File: src/rtl/clk_div_ctrl.sv
// Run/stop controller for the programmable time-base divider.
// Divisor updates land only on a terminal count, so clk_out never glitches.
`timescale 1ns/1ps
module clk_div_ctrl #(
  parameter int CNT_W       = 14,
  parameter int DEFAULT_DIV = 14000,
  parameter int MIN_DIV     = 2
) (
  input  logic             clk_in,
  input  logic             reset,
  input  logic             enable,
  input  logic             cfg_valid,
  input  logic [CNT_W-1:0] cfg_div,
  output logic             cfg_ready,
  output logic             cfg_err,
  output logic             clk_out,
  output logic             tick,
  output logic             busy
);

  typedef enum logic [1:0] {
    S_IDLE,
    S_RUN,
    S_PEND,
    S_STOP
  } state_t;

  state_t           r_state;
  logic [CNT_W-1:0] r_cnt;
  logic [CNT_W-1:0] r_div;
  logic [CNT_W-1:0] r_shadow;
  logic             r_pend;
  logic             r_clk;
  logic             r_tick;
  logic             r_err;

  state_t           w_eff;
  state_t           w_state_n;
  logic [CNT_W-1:0] w_cnt_n;
  logic [CNT_W-1:0] w_div_n;
  logic [CNT_W-1:0] w_shadow_n;
  logic             w_pend_n;
  logic             w_clk_n;
  logic             w_tick_n;
  logic             w_err_n;
  logic             w_xfer;
  logic             w_bad;
  logic             w_acc;
  logic             w_tc;

  assign cfg_ready = (r_state == S_IDLE) || (r_state == S_RUN);
  assign busy      = (r_state != S_IDLE);
  assign clk_out   = r_clk;
  assign tick      = r_tick;
  assign cfg_err   = r_err;

  assign w_xfer = cfg_valid && cfg_ready;
  assign w_bad  = cfg_div < CNT_W'(MIN_DIV);
  assign w_acc  = w_xfer && !w_bad;
  assign w_tc   = r_cnt == (r_div - CNT_W'(1));

  // Re-enable during STOP behaves as the resumed state for that cycle.
  always_comb begin
    w_eff = r_state;
    if (r_state == S_STOP && enable) begin
      w_eff = r_pend ? S_PEND : S_RUN;
    end
  end

  always_comb begin
    w_state_n  = r_state;
    w_cnt_n    = r_cnt;
    w_div_n    = r_div;
    w_shadow_n = r_shadow;
    w_pend_n   = r_pend;
    w_clk_n    = r_clk;
    w_tick_n   = 1'b0;
    w_err_n    = w_xfer && w_bad;
    if (w_eff != S_IDLE) begin
      if (w_tc) begin
        w_cnt_n  = '0;
        w_clk_n  = ~r_clk;
        w_tick_n = 1'b1;
      end else begin
        w_cnt_n = r_cnt + CNT_W'(1);
      end
    end
    unique case (w_eff)
      S_IDLE: begin
        w_cnt_n = '0;
        w_clk_n = 1'b0;
        if (w_acc) w_div_n = cfg_div;
        if (enable) w_state_n = S_RUN;
      end
      S_RUN: begin
        w_state_n = S_RUN;
        if (w_acc) begin
          w_shadow_n = cfg_div;
          w_pend_n   = 1'b1;
          w_state_n  = S_PEND;
        end
        if (!enable) w_state_n = S_STOP;
      end
      S_PEND: begin
        w_state_n = S_PEND;
        if (w_tc) begin
          w_div_n   = r_shadow;
          w_pend_n  = 1'b0;
          w_state_n = S_RUN;
        end
        if (!enable) w_state_n = S_STOP;
      end
      S_STOP: begin
        if (w_tc && r_clk) begin
          w_clk_n   = 1'b0;
          w_state_n = S_IDLE;
          w_pend_n  = 1'b0;
          if (r_pend) w_div_n = r_shadow;
        end
      end
    endcase
  end

  always_ff @(posedge clk_in) begin
    if (reset) begin
      r_state  <= S_IDLE;
      r_cnt    <= '0;
      r_div    <= CNT_W'(DEFAULT_DIV);
      r_shadow <= '0;
      r_pend   <= 1'b0;
      r_clk    <= 1'b0;
      r_tick   <= 1'b0;
      r_err    <= 1'b0;
    end else begin
      r_state  <= w_state_n;
      r_cnt    <= w_cnt_n;
      r_div    <= w_div_n;
      r_shadow <= w_shadow_n;
      r_pend   <= w_pend_n;
      r_clk    <= w_clk_n;
      r_tick   <= w_tick_n;
      r_err    <= w_err_n;
    end
  end

endmodule

File: config.mk
export PLATFORM = asap7
export DESIGN_NAME = clk_div_ctrl
export DESIGN_NICKNAME = d
export VERILOG_FILES = /design/src/rtl/clk_div_ctrl.sv
export SDC_FILE = /design/constraint.sdc
export NUM_CORES = 1
export LEC_CHECK = 0
export ABC_AREA = 1
export BUFFER_PORTS_ARGS = -buffer_cell BUFx3_ASAP7_75t_R
export CAP_MARGIN = 15
export CORE_ASPECT_RATIO = 0.8
export CORE_UTILIZATION = 61
export CORNER = WC
export DETAILED_ROUTE_END_ITERATION = 10
export PLACE_DENSITY = 0.82
export SLEW_MARGIN = 30
export SYNTH_ARGS = -nofsm -noshare
export SYNTH_HDL_FRONTEND = slang
export SYNTH_SLANG_ARGS = --single-unit
File: constraint.sdc
# times in ps, capacitances in fF
create_clock -name clk_in -period 800 [get_ports clk_in]
set_clock_uncertainty 20 [all_clocks]
set_input_delay 160 -clock clk_in [delete_from_list [all_inputs] [get_ports clk_in]]
set_output_delay 160 -clock clk_in [all_outputs]
set_load 2 [all_outputs]
# Yosys cells after proc, flatten, opt, wreduce, memory -nomap -nowiden
# Index checks and enable logic that the tools add are counted.
# classes
reduce_logical	19
order_cmp	1
muxes	24
n_bitwise	2
n_addsub	2
n_eq_ne	12
# ops
operator	n
$mux 14	5
$pmux 14 s3	1
$mux 2	8
$add 14x1->14 const B	1
$eq 14x14->1	1
$lt 14x2->1 const B	1
$sub 14x1->14 const B	1
$ne 2x2->1 const B	6
$pmux 2 s4	1
$mux 1	7
$eq 2x2->1 const B	3
$reduce_bool 3->1	2
$logic_and 1x1->1	5
$reduce_and 5->1	1
$eq 2x1->1 const B	2
$logic_not 2->1	2
$reduce_and 2->1	2
$reduce_and 4->1	1
$reduce_bool 2->1	2
$reduce_or 2->1	2
$pmux 1 s3	1
$not 1->1	2
$pmux 1 s2	1
$logic_not 1->1	1
$logic_or 1x1->1	1
# word_totals
reg_bits	48
elab_cells	68
input_bits	18
output_inout_bits	5

# Longest topological paths before layout
# Gate-level depths: netlist (run 1).
# logic_depth
depth_word	7
depth_mapped	15
mapped_depth_nobuf	13

# Worst setup path after synthesis (run 1)
# OpenSTA, ideal clock, no wires.
# synth_path
path_kind	register -> register
from	reg r_div[0]
to	reg r_div[12]
t_required_ps	750.2
arrival_time_ps	544.7
n_path_buf	1
synth_period_minus_slack_ps	594.5
setup_slack_ps	205.5
path_stages_with_launch	14
setup_ps	29.8
cell_sequence	DFFHQNx1 -> NAND2x2 -> NOR2x2 -> NAND2x2 -> XOR2x1 -> NOR2x1 -> OAI21x1 -> NOR2x2 -> AOI21x1 -> INVx1 -> OAI21x1 -> BUFx6f -> OAI21x1 -> NAND3x1
# synth_between
elab_chain_cells	5
# synth_lines
element	line	rtl
start, declared	30	logic [CNT_W-1:0] r_div;
start signal, assigned	128	r_div <= CNT_W'(DEFAULT_DIV);
start signal, assigned	137	r_div <= w_div_n;
$sub 14x1->14 *	60	assign w_tc = r_cnt == (r_div - CNT_W'(1));
$eq 14x14->1 *	60	
$logic_and 1x1->1	114	if (w_tc && r_clk) begin
$ne 2x2->1 (no source line)	--	
$reduce_and 5->1 (no source line) *	--	
# Every way passes the cells marked *; elsewhere a longest branch is shown, timed or not.
# A chain may end at the register's enable or synchronous reset.

# Worst setup path after layout (run 1)
# layout_path
from	reg r_div[1]
to	reg r_div[4]
# The elaborated chain is that of the path after synthesis.

==> impl_metrics.json, run 1 <==
{
  "area_growth_pct": 6.967,
  "cp_max_fo": 7,
  "insertedDiodeCount": 0,
  "synthArstFlopShare_pct": 0,
  "arrival_ps": 752,
  "synth-warning-count": 1,
  "die_y_um": 10.17,
  "clock_latency_ps": 88,
  "dieArea_um2": 124.1,
  "wirelength_um": 811,
  "pwr-share-comb_pct": 41.2,
  "numCtsBuffers": 5,
  "crit_required_ps": 850,
  "rrSetupSlack_ps": 98,
  "dp_cells": 490,
  "rows": 29,
  "cts_setup_buffers": 0,
  "fin_cells": 498,
  "seq_area_um2": 14.00,
  "p_int_mw": 0.1147,
  "wl_m2_um": 361,
  "cap_violations": 0,
  "io_pins": 23,
  "hold_path_depth": 2,
  "holdWs_ps": 73.44,
  "wl_m4_um": 53,
  "leakagePower_nw": 626.9,
  "syn_area_per_cell_um2": 0.1214,
  "switching_share_pct": 37.34,
  "ys_seq_area_share_pct": 27.52,
  "placedInstanceArea_um2": 53.41,
  "final_area_um2": 54.40,
  "synthesis.nets": 437,
  "track_usage_pct": 8.377,
  "num_vias": 3313,
  "end_kind": "flop",
  "cts_root_buf": "BUFx2",
  "final_common_cell": "INVx1",
  "r2r_cells": 15,
  "synth-seq-cells": 48,
  "status": "finished clean",
  "drc": 0,
  "hp-class": "input pin to flop",
  "drtIter0Drc": 55,
  "pwr-share-clk_pct": 19.7,
  "io_buffers": 22,
  "die_w_um": 12.21,
  "grt_overflow_total": 0,
  "multi_input_area_um2": 32.19,
  "final.fill_count": 463,
  "grt_pass1_wl_mm": 1.356,
  "ys.flop_type": "DFFHQNx1",
  "cp-start-kind": "flop",
  "drive_above_1_share_pct": 27.05,
  "drtAntennaViolNets": 0,
  "grt_max_degree": 22,
  "setup_viol": 0,
  "synthCells": 419,
  "viasPerCell": 6.653,
  "holdBufCountCts": 0,
  "switchingPower_mw": 0.06873,
  "core-area_um2": 79.49,
  "synth.distinct_cells": 31,
  "min_period_over_period_pct": 87.81,
  "layout_common_cells": "INVx1, DFFHQNx1, NOR2x1, NAND2x1, NAND3x1",
  "p_seq_share_pct": 39.1,
  "worst_pin_slew_ps": 188.2,
  "dr_wl_m3_um": 375,
  "nNetsFinal": 457,
  "gp_congestion": 0.5377,
  "final.setup.tns_ps": 0,
  "finalCriticalPeriod_ps": 702.5,
  "htreeDepth": 2,
  "cts_tree": "built",
  "hpwl_um": 646.8,
  "cts_sinks": 48,
  "crit_type": "flop to flop",
  "post_cts_resized": 0,
  "firstDrtPassIters": 2,
  "grt_pass1_vias": 3113,
  "relSlewSlack_pct": 41.18,
  "max_freq_ghz": 1.424,
  "wl_per_cell_um": 1.629,
  "start_util_pct": 63.98,
  "ir_worst_vdd_mv": 1.699,
  "clkTransAtPathRegs_ps": 72,
  "final_hold_viol_count": 0,
  "syn_area_um2": 50.86,
  "rsz0062_at_grt": "false",
  "p_per_area_mw_per_mm2": 3383,
  "clockBufferDepth": 2,
  "slew_violations": 0
}
[metrics by stage]
stage	setup slack (ps)	power, mW	utilization (%)
after detailed placement	107.6	0.1500	67.19
final	97.54	0.1841	68.43
after global placement	128.0	0.1482	66.97
after CTS	99.73	0.1843	68.43
after global routing	68.41	0.1898	68.43
after floorplan	205.5	0.1435	-
[flip-flops by register name (all words and copies together) (netlist names)]
signal,count
r_cnt,14
clk_out,1
r_shadow,14
tick,1
r_div,14
cfg_err,1
r_state,2
r_pend,1
[power by group through the flow]
stage	Sequential [mW]	Clock [mW]	Combinational, mW
6_report	0.0720	0.0363	0.0758
2_1_floorplan	0.0726	0	0.0709
5_1_grt	0.0725	0.0380	0.0793
3_3_place_gp	0.0743	0	0.0739
3_5_place_dp	0.0744	0	0.0756
4_1_cts	0.0721	0.0364	0.0758
[synth_stat cells (all sizes together) (3+ instances only)]
master / n / area share, %
XNOR2: 7 / 2.2
OAI21: 27 / 6.2
DFFHQN: 48 / 28
AND2: 20 / 3.4
BUF: 16 / 3.2
AND3: 18 / 3.1
OA21: 30 / 6.0
XOR2: 16 / 5.1
AOI21: 15 / 3.4
NAND2: 36 / 6.5
NOR2: 41 / 7.5
AO21: 23 / 4.0
OR3: 3 / 0.52
NAND3: 33 / 11
AND4: 3 / 0.60
INV: 70 / 6.0
NOR3: 8 / 2.5
[critical path, cell delays in order (launching register included)]
cell and delay, ps:
DFFHQNx1 137, NAND2x2 65, NOR2x2 48, NAND2x2 47, OAI21x1 28, NAND2x1 25, NOR2x1 21, NAND2x1 29
NOR2x2 31, AOI21x1 30, INVx1 22, OAI21x1 30, BUFx3 54, BUFx3 42, OAI21x1 21, NAND3x1 28
[cells by family after synthesis]
| group | Yosys count | share of synthesized area [%] |
|---|---|---|
| compound gates | 97 | 20.24 |
| xor+xnor | 23 | 7.311 |
| buf+inv | 86 | 9.174 |
| flops | 48 | 27.52 |
| simple gates | 165 | 35.75 |
[final cells by class]
class	count	area share [%]
multi-input cells	285	59.18
flip-flops and latches	48	25.73
inverters	70	5.629
repair buffers	29	4.530
well taps	58	3.109
clock buffers	8	1.823
[per-layer routing]
metal / GRT usage (%) / vias up / part of all wire [%]
M3: 15.89 / 121 / 46
M6: 0 / 0 / 0
M5: 2.281 / 0 / 2.6
M1: - / 1378 / -
M7: 0 / - / 0
M2: 20.23 / 1793 / 45
M4: 2.312 / 21 / 6.5
[path summary, 6_finish.rpt]
kind / start / end
setup / recovery: r_div[1] / r_div[4]
hold / removal: cfg_div[6] / r_shadow[6]
setup reg to reg: r_div[1] / r_div[4]
hold reg to reg: r_pend / r_pend
Note: power is estimated with default switching activity, not from simulation.
==> inputs of run 2 (changes only) <==
- clock period: 800 -> 715 ps (I/O delays scaled with it)
==> impl_metrics.json, run 2 (synthesis results as in run 1) <==
{
  "status": "finished clean",
  "track_usage_pct": 8.485,
  "rsz0062_at_grt": "false",
  "num_vias": 3365,
  "p_per_area_mw_per_mm2": 3565,
  "rows": 29,
  "fin_ws_ps": 37.84,
  "switchingPower_mw": 0.07650,
  "p_int_mw": 0.1158,
  "pre_cts_slack_ps": 49.90,
  "leakagePower_nw": 620.3,
  "drc": 0,
  "dieArea_um2": 124.1,
  "drtAntennaViolNets": 0,
  "firstDrtPassIters": 3,
  "finalCriticalPeriod_ps": 677.2,
  "gp_congestion": 0.5400,
  "start_util_pct": 63.98,
  "setup_viol": 0,
  "area_growth_pct": 6.393,
  "clockBufferDepth": 2,
  "hpwl_um": 655.5,
  "cp-start-kind": "flop",
  "ir_worst_vdd_mv": 1.625,
  "cts_root_buf": "BUFx2",
  "final.setup.tns_ps": 0,
  "io_buffers": 22,
  "pwr-share-clk_pct": 14.0,
  "grt_max_degree": 20,
  "drive_above_1_share_pct": 27.21,
  "critPathMaxStageDelay_ps": 126,
  "die_y_um": 10.17,
  "slew_violations": 0,
  "p_seq_share_pct": 41.6,
  "core-area_um2": 79.49,
  "htreeDepth": 2,
  "die_w_um": 12.21,
  "cts_setup_buffers": 0,
  "wirelength_um": 811,
  "grt_pass1_wl_mm": 1.383,
  "numCtsBuffers": 5,
  "switching_share_pct": 39.66,
  "holdCritStartpoint": "cfg_div[0]",
  "final_util_pct": 68.07,
  "drtIter0Drc": 61,
  "hp-class": "input pin to flop",
  "holdBufCountCts": 0,
  "min_period_over_period_pct": 94.71,
  "post_cts_resized": 0,
  "wl_per_cell_um": 1.625,
  "nNetsFinal": 459,
  "cp_max_fo": 7,
  "arrival_ps": 721,
  "cts_tree": "built",
  "grt_overflow_total": 0,
  "final_common_cell": "INVx1",
  "final.fill_count": 442,
  "path_delay_family": "simple AND/OR/NAND/NOR gates",
  "timing.critical_path.mode_cell": "OAI21x1",
  "end_kind": "flop",
  "timing.rr.start": "r_div[0]",
  "crit_required_ps": 758,
  "final_hold_viol_count": 0,
  "holdWs_ps": 60.28,
  "crit_start": "r_div[0]",
  "cpMaxStageDelayCell": "DFFHQNx1",
  "cap_violations": 0,
  "viasPerCell": 6.743,
  "pwr-share-comb_pct": 44.4,
  "clkTransAtPathRegs_ps": 70,
  "cts_sinks": 48,
  "worst_pin_slew_ps": 183.4,
  "reg.largest.list": "r_cnt x14, r_div x14, r_shadow x14",
  "max_freq_ghz": 1.477,
  "critPathBufInv": 3,
  "insertedDiodeCount": 0,
  "clock_latency_ps": 86,
  "cp_cell_sequence": "NAND2x2 -> NOR2x2 -> NAND2x2 -> OAI21x1 -> NAND2x1 -> NOR2x1 -> NAND2x1 -> NOR2x2 -> AOI21x1 -> INVx1 -> OAI21x1 -> BUFx4f -> BUFx3 -> OAI21x1 -> NAND3x1",
  "crit_type": "flop to flop",
  "grt_pass1_vias": 3169,
  "relSlewSlack_pct": 42.68,
  "layout_common_cells": "INVx1, DFFHQNx1, NOR2x1, NAND2x1, NAND3x1",
  "io_pins": 23
}
-- run 2: changes by cell type in the layout (fill, tap and decap cells not counted), sizes merged --
cell | before | now
INV | 70 | 72
BUF | 37 | 36
-- run 2: worst paths after layout --
| check | end | cells past startpoint | slack [ps] |
|---|---|---|---|
| max reg2reg | r_div[5] | 15 | 38 |
| min reg2reg | r_pend | 1 | 77 |
| min | r_shadow[0] | 2 | 60 |
| max | r_div[5] | 15 | 38 |
-- run 2: area by class of cell --
class,instances,area [µm²],area share (%)
inverters,70,3.062,5.659
flip-flops and latches,48,14.00,25.87
multi-input cells,285,32.19,59.50
clock buffers,5,0.3645,0.6737
repair buffers,31,2.654,4.904
well taps,58,1.691,3.126
clock inverters,2,0.1458,0.2695
-- run 2: metal layers --
layer  track usage [%]  up-vias  share of wire [%]  wire (µm)
M7                   0        -                  0          0
M6                   0        0                  0          0
M5               1.970        0                2.1         17
M4               2.087       23                6.9         56
M3               16.58      123                 47        380
M2               20.49     1838                 44        357
M1                   -     1381                  -          -
-- run 2: power groups by stage --
stage          clock [mW]  sequential [mW]  combinational [mW]
2_1_floorplan           0           0.0812              0.0793
3_3_place_gp            0           0.0828              0.0836
3_5_place_dp            0           0.0829              0.0856
4_1_cts            0.0274           0.0803              0.0858
5_1_grt            0.0289           0.0808              0.0897
6_report           0.0270           0.0802              0.0856
-- run 2: metrics by stage --
stage	instances	power [mW]	cell area, µm²
2_1_floorplan	419	0.1605	50.86
4_1_cts	499	0.1935	54.11
6_report	499	0.1929	54.11
3_5_place_dp	492	0.1685	53.60
3_3_place_gp	490	0.1665	53.39
5_1_grt	499	0.1994	54.11
==> inputs of run 3 (changes only) <==
- PLACE_DENSITY: 0.82 -> default
- PLACE_DENSITY_LB_ADDON: default -> 0.1
==> impl_metrics.json, run 3 (synthesis results as in run 1) <==
{
  "status": "finished clean",
  "drtIter0Drc": 71,
  "htreeDepth": 2,
  "grt_max_degree": 20,
  "insertedDiodeCount": 0,
  "critPathMaxStageDelay_ps": 127,
  "die_w_um": 12.21,
  "final_area_um2": 54.30,
  "ir_worst_vdd_mv": 1.356,
  "hold_path_depth": 2,
  "area_growth_pct": 6.766,
  "clkTransAtPathRegs_ps": 72,
  "drive_above_1_share_pct": 27.38,
  "rows": 29,
  "nNetsFinal": 459,
  "slew_violations": 0,
  "finalCriticalPeriod_ps": 674.0,
  "cp_cell_sequence": "NAND2x2 -> NOR2x2 -> NAND2x2 -> OAI21x1 -> NAND2x1 -> NOR2x1 -> NAND2x1 -> NOR2x2 -> AOI21x1 -> INVx1 -> OAI21x1 -> BUFx6f -> BUFx3 -> OAI21x1 -> NAND3x1",
  "core-area_um2": 79.49,
  "final.fill_count": 478,
  "final_common_cell": "INVx1",
  "post_cts_resized": 0,
  "hpwl_um": 660.9,
  "firstDrtPassIters": 3,
  "final_hold_viol_count": 0,
  "leakagePower_nw": 624.8,
  "setup_viol": 0,
  "grt_overflow_total": 0,
  "final.setup.tns_ps": 0,
  "cts_root_buf": "BUFx2",
  "rsz0062_at_grt": "false",
  "clockBufferDepth": 2,
  "io_buffers": 22,
  "worst_pin_slew_ps": 198.2,
  "layout_common_cells": "INVx1, DFFHQNx1, NOR2x1, NAND2x1, NAND3x1",
  "cp-start-kind": "flop",
  "end_kind": "flop",
  "path_delay_family": "simple AND/OR/NAND/NOR gates",
  "clock_latency_ps": 89,
  "placedInstanceArea_um2": 53.63,
  "numCtsBuffers": 5,
  "viasPerCell": 6.602,
  "io_pins": 23,
  "crit_required_ps": 762,
  "crit_type": "flop to flop",
  "final_util_pct": 68.31,
  "grt_pass1_wl_mm": 1.404,
  "path_depth": 15,
  "reg.largest.list": "r_cnt x14, r_div x14, r_shadow x14",
  "num_vias": 3301,
  "r2r_cells": 15,
  "cts_tree": "built",
  "wl_per_cell_um": 1.646,
  "cts_setup_buffers": 0,
  "drtAntennaViolNets": 0,
  "p_total_mw": 0.1969,
  "start_util_pct": 63.98,
  "max_freq_ghz": 1.484,
  "die_y_um": 10.17,
  "grt_pass1_vias": 3231,
  "arrival_ps": 722,
  "cts_sinks": 48,
  "relSlewSlack_pct": 38.07,
  "dieArea_um2": 124.1,
  "cp_max_fo": 6,
  "hp-class": "input pin to flop",
  "cpMaxStageDelayCell": "DFFHQNx1",
  "holdBufCountCts": 0,
  "track_usage_pct": 8.711,
  "rrSetupSlack_ps": 41,
  "multi_input_area_um2": 32.19,
  "seq_area_um2": 14.00,
  "drc": 0,
  "timing.critical_path.mode_cell": "OAI21x1",
  "p_per_area_mw_per_mm2": 3627,
  "min_period_over_period_pct": 94.27,
  "cap_violations": 0,
  "wirelength_um": 823,
  "gp_congestion": 0.5726,
  "critPathBufInv": 3
}
## run 3: cell types whose count changed in the layout (fill, tap and decap cells not counted)
cell	change
BUFx4f	+1
INVx3	-1
BUFx6f	+1
## run 3: worst register-to-register path, delay by kind of cell (launching register included)
family / cells / stage delay, ps
AND/OR/NAND/NOR: 8 / 292
flip-flops: 1 / 127
AO/OA/AOI/OAI: 4 / 109
buffers and inverters: 3 / 108
## run 3: through the flow
| step | hold slack (ps) | setup slack [ps] | std cells |
|---|---|---|---|
| finish | 56.49 | 40.97 | 500 |
| CTS | 55.54 | 42.64 | 500 |
| global placement | 77.99 | 67.50 | 490 |
| floorplan | 72.82 | 120.5 | 419 |
| global route | 49.53 | 16.45 | 500 |
| detailed placement | 78.96 | 53.87 | 492 |
## run 3: final timing paths
path / from / end
max reg2reg: r_div[0] / r_div[5]
max: r_div[0] / r_div[5]
min: cfg_div[0] / r_shadow[0]
min reg2reg: r_pend / r_pend
## run 3: power by group
| part | total (mW) | switching (mW) | internal [mW] |
|---|---|---|---|
| sequential | 0.0803 | 0.00739 | 0.0728 |
| combinational | 0.0859 | 0.0490 | 0.0364 |
| clock | 0.0307 | 0.0206 | 0.0101 |
## run 3: layer usage
| metal | GRT usage, % | routed length [µm] | up-vias |
|---|---|---|---|
| M6 | 0 | 0 | 0 |
| M7 | 0 | 0 | - |
| M3 | 16.66 | 382 | 139 |
| M1 | - | - | 1382 |
| M4 | 2.697 | 63 | 18 |
| M5 | 1.728 | 17 | 0 |
| M2 | 21.12 | 360 | 1762 |
## run 3: area by class of cell
class | count | share of cell area [%]
Clock buffer | 7 | 1.101
Inverter | 70 | 5.639
Sequential cell | 48 | 25.78
Timing Repair Buffer | 31 | 4.941
Tap cell | 58 | 3.115
Multi-Input combinational cell | 285 | 59.29
Clock inverter | 1 | 0.1343
